$ cat src/rtl/upe_mul16uu_core.sv
// ---------------------------------------------------------------------------
// upe_mul16uu_core
//   Unsigned x unsigned integer multiplier, WIDTH x WIDTH -> 2*WIDTH, with a
//   valid qualifier. This is the arithmetic core of the UPE datapath. It
//   accepts one operand pair per cycle and returns the exact full-width
//   product, in order, with no stalls.
//
//   Structure
//     Stage 1 splits B into a low half and a high half. It forms two partial
//     products, PL = A*B_lo and PH = A*B_hi, each WIDTH+WIDTH/2 bits wide.
//     Stage 2 combines them as Out = PL + (PH << WIDTH/2) into the output
//     register.
//
//   Configuration macro: UPE_MUL16_PIPE_EN
//     defined   : PL, PH and their valid bit are registered between the two
//                 stages. The latency is 2 edges.
//     undefined : both stages form one combinational cone into the output
//                 register. The latency is 1 edge.
//     The results are the same in both builds. Only the latency differs.
//
//   Parameters
//     WIDTH      operand width (even, >= 4), default 16
//
//   Ports
//     clk        single clock, rising edge
//     rst        asynchronous, active-high reset
//     in_valid   A/B carry a new operand pair this cycle
//     A, B       unsigned operands, WIDTH bits each
//     out_valid  one-cycle pulse per result
//     Out        product A*B, 2*WIDTH bits; holds the last product while
//                out_valid=0
// ---------------------------------------------------------------------------
module upe_mul16uu_core #(
  parameter int WIDTH = 16
) (
  input  logic               clk,
  input  logic               rst,
  input  logic               in_valid,
  input  logic [WIDTH-1:0]   A,
  input  logic [WIDTH-1:0]   B,
  output logic               out_valid,
  output logic [2*WIDTH-1:0] Out
);

  localparam int HALF = WIDTH / 2;
  localparam int PW   = WIDTH + HALF;   // partial-product width
  localparam int OW   = 2 * WIDTH;      // product width

  // part[0] = A * B_lo, part[1] = A * B_hi
  logic [1:0][PW-1:0] part;

  genvar gi;
  generate
    for (gi = 0; gi < 2; gi++) begin : g_part
      assign part[gi] = PW'(A) * PW'(B[gi*HALF +: HALF]);
    end
  endgenerate

  // Operands of stage 2, either registered or taken straight from stage 1
  logic [PW-1:0] s2_pl;
  logic [PW-1:0] s2_ph;
  logic          s2_valid;

`ifdef UPE_MUL16_PIPE_EN
  logic [PW-1:0] pl_reg;
  logic [PW-1:0] ph_reg;
  logic          s1_valid_reg;

  always_ff @(posedge clk or posedge rst) begin
    if (rst) begin
      pl_reg       <= '0;
      ph_reg       <= '0;
      s1_valid_reg <= 1'b0;
    end else begin
      s1_valid_reg <= in_valid;
      // Capture only real operands; bubbles leave the partials untouched
      if (in_valid) begin
        pl_reg <= part[0];
        ph_reg <= part[1];
      end
    end
  end

  assign s2_pl    = pl_reg;
  assign s2_ph    = ph_reg;
  assign s2_valid = s1_valid_reg;
`else
  assign s2_pl    = part[0];
  assign s2_ph    = part[1];
  assign s2_valid = in_valid;
`endif

  // Stage 2: realign the high partial product by half a word and add
  logic [OW-1:0] sum_next;
  assign sum_next = OW'(s2_pl) + (OW'(s2_ph) << HALF);

  logic [OW-1:0] out_reg;
  logic          out_valid_reg;

  always_ff @(posedge clk or posedge rst) begin
    if (rst) begin
      out_reg       <= '0;
      out_valid_reg <= 1'b0;
    end else begin
      out_valid_reg <= s2_valid;
      // Out is held between results so slow consumers can sample any time
      if (s2_valid) begin
        out_reg <= sum_next;
      end
    end
  end

  assign Out       = out_reg;
  assign out_valid = out_valid_reg;

endmodule

$ cat config.mk
export PLATFORM = asap7
export DESIGN_NAME = upe_mul16uu_core
export DESIGN_NICKNAME = d
export VERILOG_FILES = /design/src/rtl/upe_mul16uu_core.sv
export SDC_FILE = /design/constraint.sdc
export NUM_CORES = 1
export LEC_CHECK = 0
export BUFFER_PORTS_ARGS = -buffer_cell BUFx2_ASAP7_75t_R
export CAP_MARGIN = 30
export CORE_AREA = 1 1 16.9 17.1
export CORNER = TC
export DETAILED_ROUTE_END_ITERATION = 12
export DIE_AREA = 0 0 17.9 18.1
export PLACE_DENSITY = 0.9
export SLEW_MARGIN = 20
export SYNTH_ARGS = -nofsm -noshare
export SYNTH_HDL_FRONTEND = slang
export SYNTH_SLANG_ARGS = --single-unit
$ cat constraint.sdc
# times in ps, capacitances in fF
create_clock -name clk -period 2990 [get_ports clk]
set_clock_uncertainty 5 [all_clocks]
set_input_delay 299 -clock clk [delete_from_list [all_inputs] [get_ports clk]]
set_output_delay 299 -clock clk [all_outputs]
set_load 5 [all_outputs]
$ cat asap7_excerpts/config.mk
# Some lines of asap7/config.mk
# A value set with ?= is a default, which the design's own settings replace.
export DONT_USE_CELLS          = *x1p*_ASAP7* *xp*_ASAP7*
export DONT_USE_CELLS          += SDF* ICG*
export PLACE_DENSITY ?= 0.60
export MIN_ROUTING_LAYER       ?= M2
export MIN_CLK_ROUTING_LAYER   ?= M4
export MAX_ROUTING_LAYER       ?= M7
$ cat asap7_excerpts/tech.lef
# Some lines of asap7/lef/asap7_tech_1x_201209.lef
LAYER M2
  TYPE ROUTING ;
  DIRECTION HORIZONTAL ;
  WIDTH 0.018 ;
  PITCH 0.045 0.036 ;
END M2
LAYER M3
  TYPE ROUTING ;
  DIRECTION VERTICAL ;
  PITCH 0.036 ;
  WIDTH 0.018 ;
END M3
LAYER M4
  TYPE ROUTING ;
  DIRECTION HORIZONTAL ;
  PITCH 0.048 ;
  WIDTH 0.024 ;
END M4
LAYER M5
  TYPE ROUTING ;
  DIRECTION VERTICAL ;
  PITCH 0.048 ;
  WIDTH 0.024 ;
END M5
LAYER M6
  TYPE ROUTING ;
  DIRECTION HORIZONTAL ;
  PITCH 0.064 ;
  WIDTH 0.032 ;
END M6
LAYER M7
  TYPE ROUTING ;
  DIRECTION VERTICAL ;
  PITCH 0.064 ;
  WIDTH 0.032 ;
  TYPE ROUTING ;
  DIRECTION VERTICAL ;
END M7
# Some lines of asap7/lef/asap7sc7p5t_28_R_1x_220121a.lef
SITE asap7sc7p5t
  CLASS CORE ;
  SIZE 0.054 BY 0.270 ;
END asap7sc7p5t
$ cat asap7_excerpts/setRC.tcl
# Some lines of asap7/setRC.tcl
# kohm/um and fF/um, for estimates until the routed wires are extracted.
set_layer_rc -layer M2 -resistance 4.62311E-02 -capacitance 1.84542E-01
set_layer_rc -layer M3 -resistance 3.63251E-02 -capacitance 1.53955E-01
set_layer_rc -layer M4 -resistance 2.03083E-02 -capacitance 1.89434E-01
set_layer_rc -layer M5 -resistance 1.93005E-02 -capacitance 1.71593E-01
set_layer_rc -layer M6 -resistance 1.18619E-02 -capacitance 1.76146E-01
set_layer_rc -layer M7 -resistance 1.25311E-02 -capacitance 1.47030E-01
set_wire_rc -signal -resistance 3.23151E-02 -capacitance 1.73323E-01
set_wire_rc -clock -resistance 5.13971E-02 -capacitance 1.44549E-01
$ cat asap7_excerpts/cells.lib
/* Excerpt of the cell library that the flow read, with its values unchanged. Cells: for some kinds
   of gate, the type with the most total area after synthesis of the first run. It also covers part
   of the worst setup path after synthesis of the first run. Some of that path's arcs have their
   delay table, in full. Where several tables fit an arc's edges, the slowest sets its delay; tables
   that set no delay on this path are left out. The other tables are samples, cut to their first
   index points. Units and nominal conditions, the same in each file, are given once. Everything
   else is left out. */
/* asap7/lib/NLDM/asap7sc7p5t_INVBUF_RVT_TT_nldm_220122.lib.gz */
library (asap7sc7p5t_INVBUF_RVT_TT_nldm_211120) {
  delay_model : table_lookup;
  capacitive_load_unit (1,ff);
  leakage_power_unit : "1pW";
  time_unit : "1ps";
  voltage_unit : "1V";
  nom_temperature : 25;
  nom_voltage : 0.7;
  operating_conditions (PVT_0P7V_25C) {
    process : 1;
    temperature : 25;
    voltage : 0.7;
  }
  lu_table_template (delay_template_7x7_x1) {
    variable_1 : input_net_transition;
    variable_2 : total_output_net_capacitance;
  }
  cell (BUFx2_ASAP7_75t_R) {
    area : 0.0729;
    pin (Y) {
      direction : output;
      function : "A";
      timing () {
        related_pin : "A";
        timing_sense : positive_unate;
        timing_type : combinational;
        cell_rise (delay_template_7x7_x1) {
          index_1 ("5, 10, 20, 40, 80, 160, 320");
          index_2 ("1.44, 2.88, 5.76, 11.52, 23.04, 46.08, 92.16");
          values ( \
            "17.1391, 20.4947, 26.5415, 38.1179, 60.9729, 106.576, 197.685", \
            "18.9382, 22.2233, 28.3809, 39.8884, 62.7182, 108.327, 199.436", \
            "22.2077, 25.515, 31.5351, 43.0399, 65.9169, 111.526, 202.637", \
            "27.6291, 31.04, 37.1229, 48.6769, 71.4952, 117.088, 208.215", \
            "34.9755, 38.488, 44.615, 56.2311, 79.1033, 124.755, 215.846", \
            "44.65, 48.4698, 54.6971, 66.3408, 89.2373, 135.164, 226.117", \
            "56.8816, 61.3067, 67.9985, 79.7046, 102.412, 148.057, 239.265" \
          );
        }
      }
    }
    pin (A) {
      direction : input;
      capacitance : 0.534279;
      rise_capacitance : 0.534279;
      fall_capacitance : 0.53423;
    }
  }
  cell (INVx1_ASAP7_75t_R) {
    area : 0.04374;
    leakage_power () {
      value : 51.1588;
    }
    pin (Y) {
      direction : output;
      function : "!A";
    }
    pin (A) {
      direction : input;
      capacitance : 0.619928;
      rise_capacitance : 0.619928;
      fall_capacitance : 0.619647;
    }
  }
}
/* asap7/lib/NLDM/asap7sc7p5t_SIMPLE_RVT_TT_nldm_211120.lib.gz */
library (asap7sc7p5t_SIMPLE_RVT_TT_nldm_211120) {
  lu_table_template (delay_template_7x7_x1) {
    variable_1 : input_net_transition;
    variable_2 : total_output_net_capacitance;
  }
  power_lut_template (power_template_7x7_x1) {
    variable_1 : input_transition_time;
    variable_2 : total_output_net_capacitance;
  }
  cell (AND2x2_ASAP7_75t_R) {
    area : 0.08748;
    leakage_power () {
      value : 149.786;
    }
    pin (Y) {
      direction : output;
      function : "(A * B)";
      internal_power () {
        related_pin : "B";
        rise_power (power_template_7x7_x1) {
          index_1 ("5, 10, 20");
          index_2 ("1.44, 2.88, 5.76");
          values ( \
            "0.175097, 0.183024, 0.191141", \
            "0.171715, 0.179555, 0.187858", \
            "0.165623, 0.170173, 0.177414" \
          );
        }
      }
    }
    pin (A) {
      direction : input;
      capacitance : 0.483326;
      rise_capacitance : 0.483326;
      fall_capacitance : 0.470103;
    }
    pin (B) {
      direction : input;
      capacitance : 0.526322;
      rise_capacitance : 0.526025;
      fall_capacitance : 0.526322;
    }
  }
  cell (FAx1_ASAP7_75t_R) {
    area : 0.20412;
    leakage_power () {
      value : 212.189;
    }
    pin (CON) {
      direction : output;
      function : "(!A * !B) + (!A * !CI) + (!B * !CI)";
      internal_power () {
        related_pin : "CI";
        when : "(!A * B)";
        rise_power (power_template_7x7_x1) {
          index_1 ("5, 10");
          index_2 ("0.72, 1.44, 2.88");
          values ( \
            "0.210659, 0.211477, 0.212252", \
            "0.209169, 0.209889, 0.210842" \
          );
        }
      }
    }
    pin (SN) {
      direction : output;
      function : "(A * B * !CI) + (A * !B * CI) + (!A * B * CI) + (!A * !B * !CI)";
      timing () {
        related_pin : "CON";
        timing_sense : negative_unate;
        timing_type : combinational_fall;
        when : "(A * B * !CI)";
        cell_fall (delay_template_7x7_x1) {
          index_1 ("5, 10, 20, 40, 80, 160, 320");
          index_2 ("0.72, 1.44, 2.88, 5.76, 11.52, 23.04, 46.08");
          values ( \
            "9.12427, 12.398, 18.7909, 31.5272, 56.9556, 107.771, 209.391", \
            "10.8285, 14.1095, 20.6066, 33.3658, 58.81, 109.612, 211.192", \
            "14.0135, 17.6039, 24.0146, 36.8151, 62.3052, 113.18, 214.715", \
            "18.2866, 23.1746, 31.0126, 44.0089, 69.345, 120.212, 221.661", \
            "23.8213, 30.5483, 41.0534, 57.5739, 83.5708, 133.98, 235.823", \
            "30.8099, 39.9598, 54.6252, 76.8691, 110.184, 161.981, 263.522", \
            "39.1439, 51.6344, 71.6335, 102.424, 148.252, 215.907, 320.89" \
          );
        }
      }
    }
    pin (A) {
      direction : input;
      capacitance : 1.82696;
      rise_capacitance : 1.82329;
      fall_capacitance : 1.82696;
    }
    pin (B) {
      direction : input;
      capacitance : 1.99671;
      rise_capacitance : 1.99586;
      fall_capacitance : 1.99671;
    }
    pin (CI) {
      direction : input;
      capacitance : 1.49446;
      rise_capacitance : 1.4923;
      fall_capacitance : 1.49446;
    }
  }
}
The excerpt's cells in the synthesized netlist of the first run
Cells by type: FAx1 (count 180, total area 36.742 µm²); AND2x2 (count 245, total area 21.433 µm²); INVx1 (count 315, total area 13.778 µm²); BUFx2 (count 61, total area 4.447 µm²); other types (43) (count 535, total area 72.987 µm²); total (count 1336, total area 149.387 µm²).

Cell delays on the worst setup path before layout of the first run
Ideal clock, no wire load.

Kind: input port to flip-flop. Arrival at the input port: 299.0 ps.

Arcs: BUFx3 (arc A -> Y, edge in and out rise -> rise, input transition 0.0 ps, fanout 9, output load 5.66 fF, arc delay 20.1 ps); BUFx2 (arc A -> Y, edge in and out rise -> rise, input transition 20.7 ps, fanout 10, output load 5.97 fF, arc delay 32.1 ps); BUFx2 (arc A -> Y, edge in and out rise -> rise, input transition 29.9 ps, fanout 10, output load 5.87 fF, arc delay 34.5 ps); AND4x1 (arc C -> Y, edge in and out rise -> rise, input transition 29.6 ps, fanout 1, output load 1.49 fF, arc delay 38.0 ps); FAx1 (arc CI -> SN, edge in and out rise -> fall, input transition 21.7 ps, fanout 2, output load 1.92 fF, arc delay 64.5 ps); XOR2x2 (arc A -> Y, edge in and out fall -> fall, input transition 46.4 ps, fanout 1, output load 1.83 fF, arc delay 39.9 ps); FAx1 (arc A -> CON, edge in and out fall -> rise, input transition 13.8 ps, fanout 4, output load 3.09 fF, arc delay 40.9 ps); FAx1 (arc CON -> SN, edge in and out rise -> fall, input transition 72.4 ps, fanout 3, output load 2.09 fF, arc delay 33.6 ps); INVx1 (arc A -> Y, edge in and out fall -> rise, input transition 49.3 ps, fanout 1, output load 2.00 fF, arc delay 25.6 ps); FAx1 (arc B -> SN, edge in and out rise -> fall, input transition 29.8 ps, fanout 1, output load 2.00 fF, arc delay 68.5 ps); FAx1 (arc B -> CON, edge in and out fall -> rise, input transition 48.8 ps, fanout 1, output load 1.82 fF, arc delay 43.1 ps); FAx1 (arc CON -> SN, edge in and out rise -> fall, input transition 56.8 ps, fanout 1, output load 1.49 fF, arc delay 26.6 ps); (+11 left out); FAx1 (arc CI -> CON, edge in and out rise -> fall, input transition 19.6 ps, fanout 2, output load 2.05 fF, arc delay 26.7 ps); MAJx2 (arc B -> Y, edge in and out fall -> fall, input transition 40.8 ps, fanout 2, output load 1.86 fF, arc delay 40.4 ps); OA221x2 (arc B2 -> Y, edge in and out fall -> fall, input transition 14.9 ps, fanout 1, output load 0.51 fF, arc delay 32.1 ps); OR2x2 (arc A -> Y, edge in and out fall -> fall, input transition 11.8 ps, fanout 2, output load 1.93 fF, arc delay 26.3 ps); MAJx2 (arc C -> Y, edge in and out fall -> fall, input transition 12.9 ps, fanout 1, output load 0.96 fF, arc delay 28.4 ps); MAJx2 (arc C -> Y, edge in and out fall -> fall, input transition 12.3 ps, fanout 4, output load 2.88 fF, arc delay 33.0 ps); OR2x2 (arc B -> Y, edge in and out fall -> fall, input transition 17.9 ps, fanout 2, output load 1.12 fF, arc delay 25.9 ps); OR3x1 (arc B -> Y, edge in and out fall -> fall, input transition 11.5 ps, fanout 1, output load 0.44 fF, arc delay 27.6 ps); AO32x1 (arc B1 -> Y, edge in and out fall -> fall, input transition 10.1 ps, fanout 1, output load 0.57 fF, arc delay 28.8 ps); AO21x1 (arc A2 -> Y, edge in and out fall -> fall, input transition 11.0 ps, fanout 1, output load 0.84 fF, arc delay 21.1 ps); XNOR2x2 (arc B -> Y, edge in and out fall -> rise, input transition 10.7 ps, fanout 1, output load 0.58 fF, arc delay 28.0 ps); OA21x2 (arc A2 -> Y, edge in and out rise -> rise, input transition 9.0 ps, fanout 1, output load 0.56 fF, arc delay 19.4 ps).

Arrival time: 1468.6 ps. Data required time: 2966.1 ps. Setup slack: 1497.5 ps.

==> impl_metrics.ini, run 1 <==
[sta]
worst_pin_slew_ps = 174
min_period_ps = 1506
finalSetupViolations = 0
fmax_mhz = 664
drv_slew = 0
rsz0062_at_grt = false
finalHoldViolations = 0
relSlewSlack = 0.455
fin_tns_setup_ps = 0
fin_ws_ps = 1484
finalCritPeriodShare = 0.504

[global_route]
gr-total-overflow = 0
track_usage = 0.105
grt_max_degree = 34
grt_pass1_wl_um = 4610
grt_pass1_vias = 10100

[detailed_routing]
vias = 10100
first_iter_violations = 256
routed_wl_um = 2680
wire_per_inst_um = 1.79
antenna_left = 0
viasPerCell = 6.75
drc = 0
first_pass_iters = 4

[synthesis]
synth_compound_area_frac = 0.111
ys_seq_area_frac = 0.0837
netlist_instances = 1336
ys.flop_type = DFFASRHQNx1
syn_area_um2 = 149
yosys.area.top_type = FAx1
avgSynthCellArea_um2 = 0.112
synth_area_leaders = FAx1, AND2x2, INVx1, DFFASRHQNx1, XNOR2x2
yosys.area_share.simple = 0.259
synth_warnings = 1
synth-seq-cells = 33
yosys.area.top_type_share = 0.246
synthAdderAreaFrac = 0.282
synth_xor_area_frac = 0.138
ys_types = 47
synth_comb_area_leader = adder cells
synthArstFlopShare = 1.00

[outcome]
status = finished clean

[placed_design]
hpwl_um = 2310
port_buffers = 67
place_congestion = 0.594
dp_slack_ps = 1424
dpl_cell_area_um2 = 154

[cts]
root_buffer = BUFx4
h-tree-depth = 2
numCtsBuffers = 5
cts_resized = 0
hold_buffers = 0
post-cts-setup-buffers = 0
cts_tree = done
clock_latency_ps = 55
cts.sinks = 33
clkSlewWorstSetupHoldPaths_ps = 21
clk_path_buf_depth = 2

[floorplanning]
ios = 68
die-area_um2 = 324
chipWidth_um = 17.9
die_h_um = 18.1
core_area_um2 = 252
start_util = 0.593
rows = 59

[critical_path]
setup.worst_path.end_class = flip-flop
crit_arrival_ps = 1539
critPathKind = in2reg
cp-start-kind = primary input
cp_max_fo = 25
critical-path-max-stage-delay_ps = 124
path_buf_inv = 6
crit_slowest_cell = FAx1
cp_top_family = adder cells
crit_top_cell = FAx1
worst-endpoint-required_ps = 3022

[min_path]
min_path_type = reg2reg

[finish]
fill_cells = 1219
largest_reg_flops = 32
antenna_cells = 0
design_area_um2 = 155
final_net_count = 1593
syn2layout_area_growth_pct = 3.85
drive_gt1_frac = 0.421

[job]
drv_cap = 0
[placed cells by master (no fill, tap or decap), types with 3 or more instances in the layout]
cell | netlist | routed
NOR2x1 | 34 | 34
AOI221x1 | 3 | 3
AOI22x1 | 3 | 3
OA21x2 | 41 | 41
OAI22x1 | 3 | 3
NOR3x1 | 3 | 3
BUFx2 | 61 | 67
NAND2x1 | 73 | 73
MAJx2 | 41 | 41
FAx1 | 180 | 180
OR2x2 | 19 | 19
OR3x1 | 13 | 13
XNOR2x2 | 76 | 76
AOI211x1 | 3 | 3
DFFASRHQNx1 | 33 | 33
XNOR2x1 | 4 | 4
OA22x2 | 4 | 4
AND4x1 | 19 | 19
XOR2x2 | 48 | 48
AND2x2 | 245 | 245
OAI21x1 | 10 | 10
AOI21x1 | 8 | 8
AO21x2 | 3 | 3
AO21x1 | 30 | 30
OA211x2 | 13 | 13
AO22x1 | 4 | 4
AO211x2 | 4 | 4
INVx1 | 315 | 315
TIEHIx1 | 1 | 33
BUFx4 | 1 | 5
AND3x1 | 11 | 11
NAND3x1 | 3 | 3
AO32x1 | 5 | 5
[area by class of cell]
cell class,instances,area (um^2),area share
tap,118,3.44,0.0222
clock inverter,2,0.146,0.000940
sequential,33,12.5,0.0806
multi-input combinational,921,118,0.761
inverter,315,13.8,0.0888
tie,33,1.44,0.00930
timing repair buffer,69,5.06,0.0326
clock buffer,6,0.714,0.00461
[layer usage]
layer	track usage	wire length, um	part of all wire
M2	0.244	852	0.32
M3	0.234	1470	0.55
M4	0.0145	308	0.12
M5	0.0139	44	0.016
M6	0	0	0
M7	0	0	0
[worst reg2reg max path: cells and delay by family (launching register included)]
family | cells | stage delay (ps)
AO/OA/AOI/OAI | 1 | 24
AND/OR/NAND/NOR | 1 | 17
flip-flops | 1 | 70
[synth_stat cells (5+ instances only)]
master,n
OAI21x1,10
BUFx2,61
OR2x2,19
NOR2x1,34
FAx1,180
AND3x1,11
AO32x1,5
XNOR2x2,76
MAJx2,41
OA211x2,13
AOI21x1,8
AND2x2,245
OR3x1,13
NAND2x1,73
INVx1,315
OA21x2,41
AO21x1,30
XOR2x2,48
DFFASRHQNx1,33
AND4x1,19
[worst paths after layout]
check,depth (start not counted),startpoint,slack [ps],end
worst max-delay path,30,A[0],1484,Out[26]
worst min-delay path,1,Out[31],55,Out[31]
worst min register to register,1,Out[31],55,Out[31]
worst max register to register,2,Out[12],2860,Out[12]
max in group asynchronous,3,rst,2680,Out[10]
min in group asynchronous,3,rst,268,Out[22]
[cells by family after synthesis]
| group | Yosys count |
|---|---|
| buf+inv | 381 |
| simple gates | 431 |
| other cells | 1 |
| fa+ha+maj | 221 |
| flops | 33 |
| xor+xnor | 128 |
| compound gates | 141 |
[stage by stage]
step	utilization	hold WS (ps)	std cells
6_report	0.615	55.1	1497
5_1_grt	0.615	57.4	1497
4_1_cts	0.615	55.8	1497
3_5_place_dp	0.612	56.3	1489
3_3_place_gp	0.612	56.0	1489
2_1_floorplan	-	50.4	1368
Power of run 1 is not shown: default switching activity piles up to over one toggle a cycle in this logic, so the estimate is an artifact.
==> inputs of run 2 (changes only) <==
Settings changed: CORE_AREA 1 1 16.9 17.1 to 1 1 17.3 17.5, DIE_AREA 0 0 17.9 18.1 to 0 0 18.3 18.5.
Clock period 2990 ps to 1380 ps, I/O delays scaled along.
==> run 2 against run 1 <==
Global-route usage shrank 0.48 points. Cell count rose by 0.87%. Final area increased by 0.64%. Critical path type unchanged.
==> impl_metrics.ini, run 2 (same netlist as run 1, synthesis figures left out) <==
[finish]
drive_gt1_frac = 0.426
fin_util = 0.593
final_net_count = 1604
final_common_cell = INVx1
largest_reg_flops = 32
syn2layout_area_growth_pct = 4.51
final_cells = 1510
antenna_cells = 0
final_cell_mix = INVx1, AND2x2, FAx1, XNOR2x2, NAND2x1

[cts]
h-tree-depth = 2
cts_resized = 0
clkSlewWorstSetupHoldPaths_ps = 20
root_buffer = BUFx4
post-cts-setup-buffers = 0
clk_path_buf_depth = 2
hold_buffers = 0
clock_latency_ps = 54
cts_tree = done
cts.sinks = 33
numCtsBuffers = 5

[sta]
min_period_ps = 1300
drv_slew = 0
finalSetupViolations = 0
finalHoldViolations = 0
relSlewSlack = 0.451
finalCritPeriodShare = 0.942
whs_ps = 53.1
fmax_mhz = 769
rsz0062_at_grt = false
fin_tns_setup_ps = 0
worst_pin_slew_ps = 176

[detailed_routing]
antenna_left = 0
routed_wl_um = 2680
drc = 0
wire_per_inst_um = 1.78
first_iter_violations = 314
first_pass_iters = 4
viasPerCell = 6.66
vias = 10100
wl_m3_um = 1490
wl_m2_um = 842
dr_wl_m4_um = 295

[global_route]
grt_pass1_wl_um = 4630
gr-total-overflow = 0
grt_pass1_vias = 10100
grt_max_degree = 35
track_usage = 0.0999

[floorplanning]
start_util = 0.567
die_h_um = 18.5
chipWidth_um = 18.3
rows = 60
core_area_um2 = 263
die-area_um2 = 339
ios = 68

[outcome]
status = finished clean

[critical_path]
setup.worst_path.end_class = flip-flop
critical-path-max-stage-delay_ps = 123
crit_slowest_cell = FAx1
worst-endpoint-required_ps = 1412
crit_top_cell = FAx1
crit_arrival_ps = 1332
cp_max_fo = 21
critPathKind = in2reg
cp-start-kind = primary input

[placed_design]
hpwl_um = 2320
place_congestion = 0.572
port_buffers = 67
dp.cells = 1502

[job]
drv_cap = 0

[min_path]
min_path_type = reg2reg
-- run 2: cell count changes in the layout (fill, tap and decap cells not counted) --
cell    change
BUFx3      +11
BUFx10      -1
INVx3       -1
BUFx2       +1
BUFx8       +1
-- run 2: metrics by stage --
stage          setup WS [ps]  cell area (um^2)
2_1_floorplan           48.5               151
3_5_place_dp            24.3               155
4_1_cts                 82.1               156
6_report                80.1               156
5_1_grt                 32.9               156
3_3_place_gp            48.5               155
-- run 2: cell type report --
| class | instances | area (um^2) |
|---|---|---|
| Sequential cell | 33 | 12.5 |
| Multi-Input combinational cell | 921 | 118 |
| Inverter | 315 | 13.8 |
| Tie cell | 33 | 1.44 |
| Clock inverter | 1 | 0.0729 |
| Fill cell | 1276 | 107 |
| Tap cell | 120 | 3.50 |
| Timing Repair Buffer | 80 | 6.02 |
| Clock buffer | 7 | 0.758 |
-- run 2: path summary, 6_finish.rpt --
kind,to,slack (ps),depth (start not counted),from
worst max register to register,Out[12],1249,2,Out[12]
max in group asynchronous,Out[6],1230,3,rst
worst max-delay path,Out[28],80,32,A[1]
worst min register to register,Out[31],53,1,Out[31]
worst min-delay path,Out[31],53,1,Out[31]
min in group asynchronous,Out[21],110,3,rst
-- run 2: critical path, delay by kind of cell --
kind | cells | cell delay (ps)
AO/OA/AOI/OAI | 9 | 301
XOR/XNOR | 5 | 184
adder cells (fa/ha/maj) | 6 | 393
buffers and inverters | 6 | 138
AND/OR/NAND/NOR | 6 | 173
-- run 2: metal layers --
layer | share of wire | track usage | vias to the layer above
M7 | 0 | 0 | -
M6 | 0 | 0 | 0
M5 | 0.022 | 0.0152 | 0
M4 | 0.11 | 0.0114 | 54
M3 | 0.55 | 0.228 | 605
M2 | 0.31 | 0.226 | 5733
M1 | - | - | 3669
Power of run 2 is left out for the same reason.
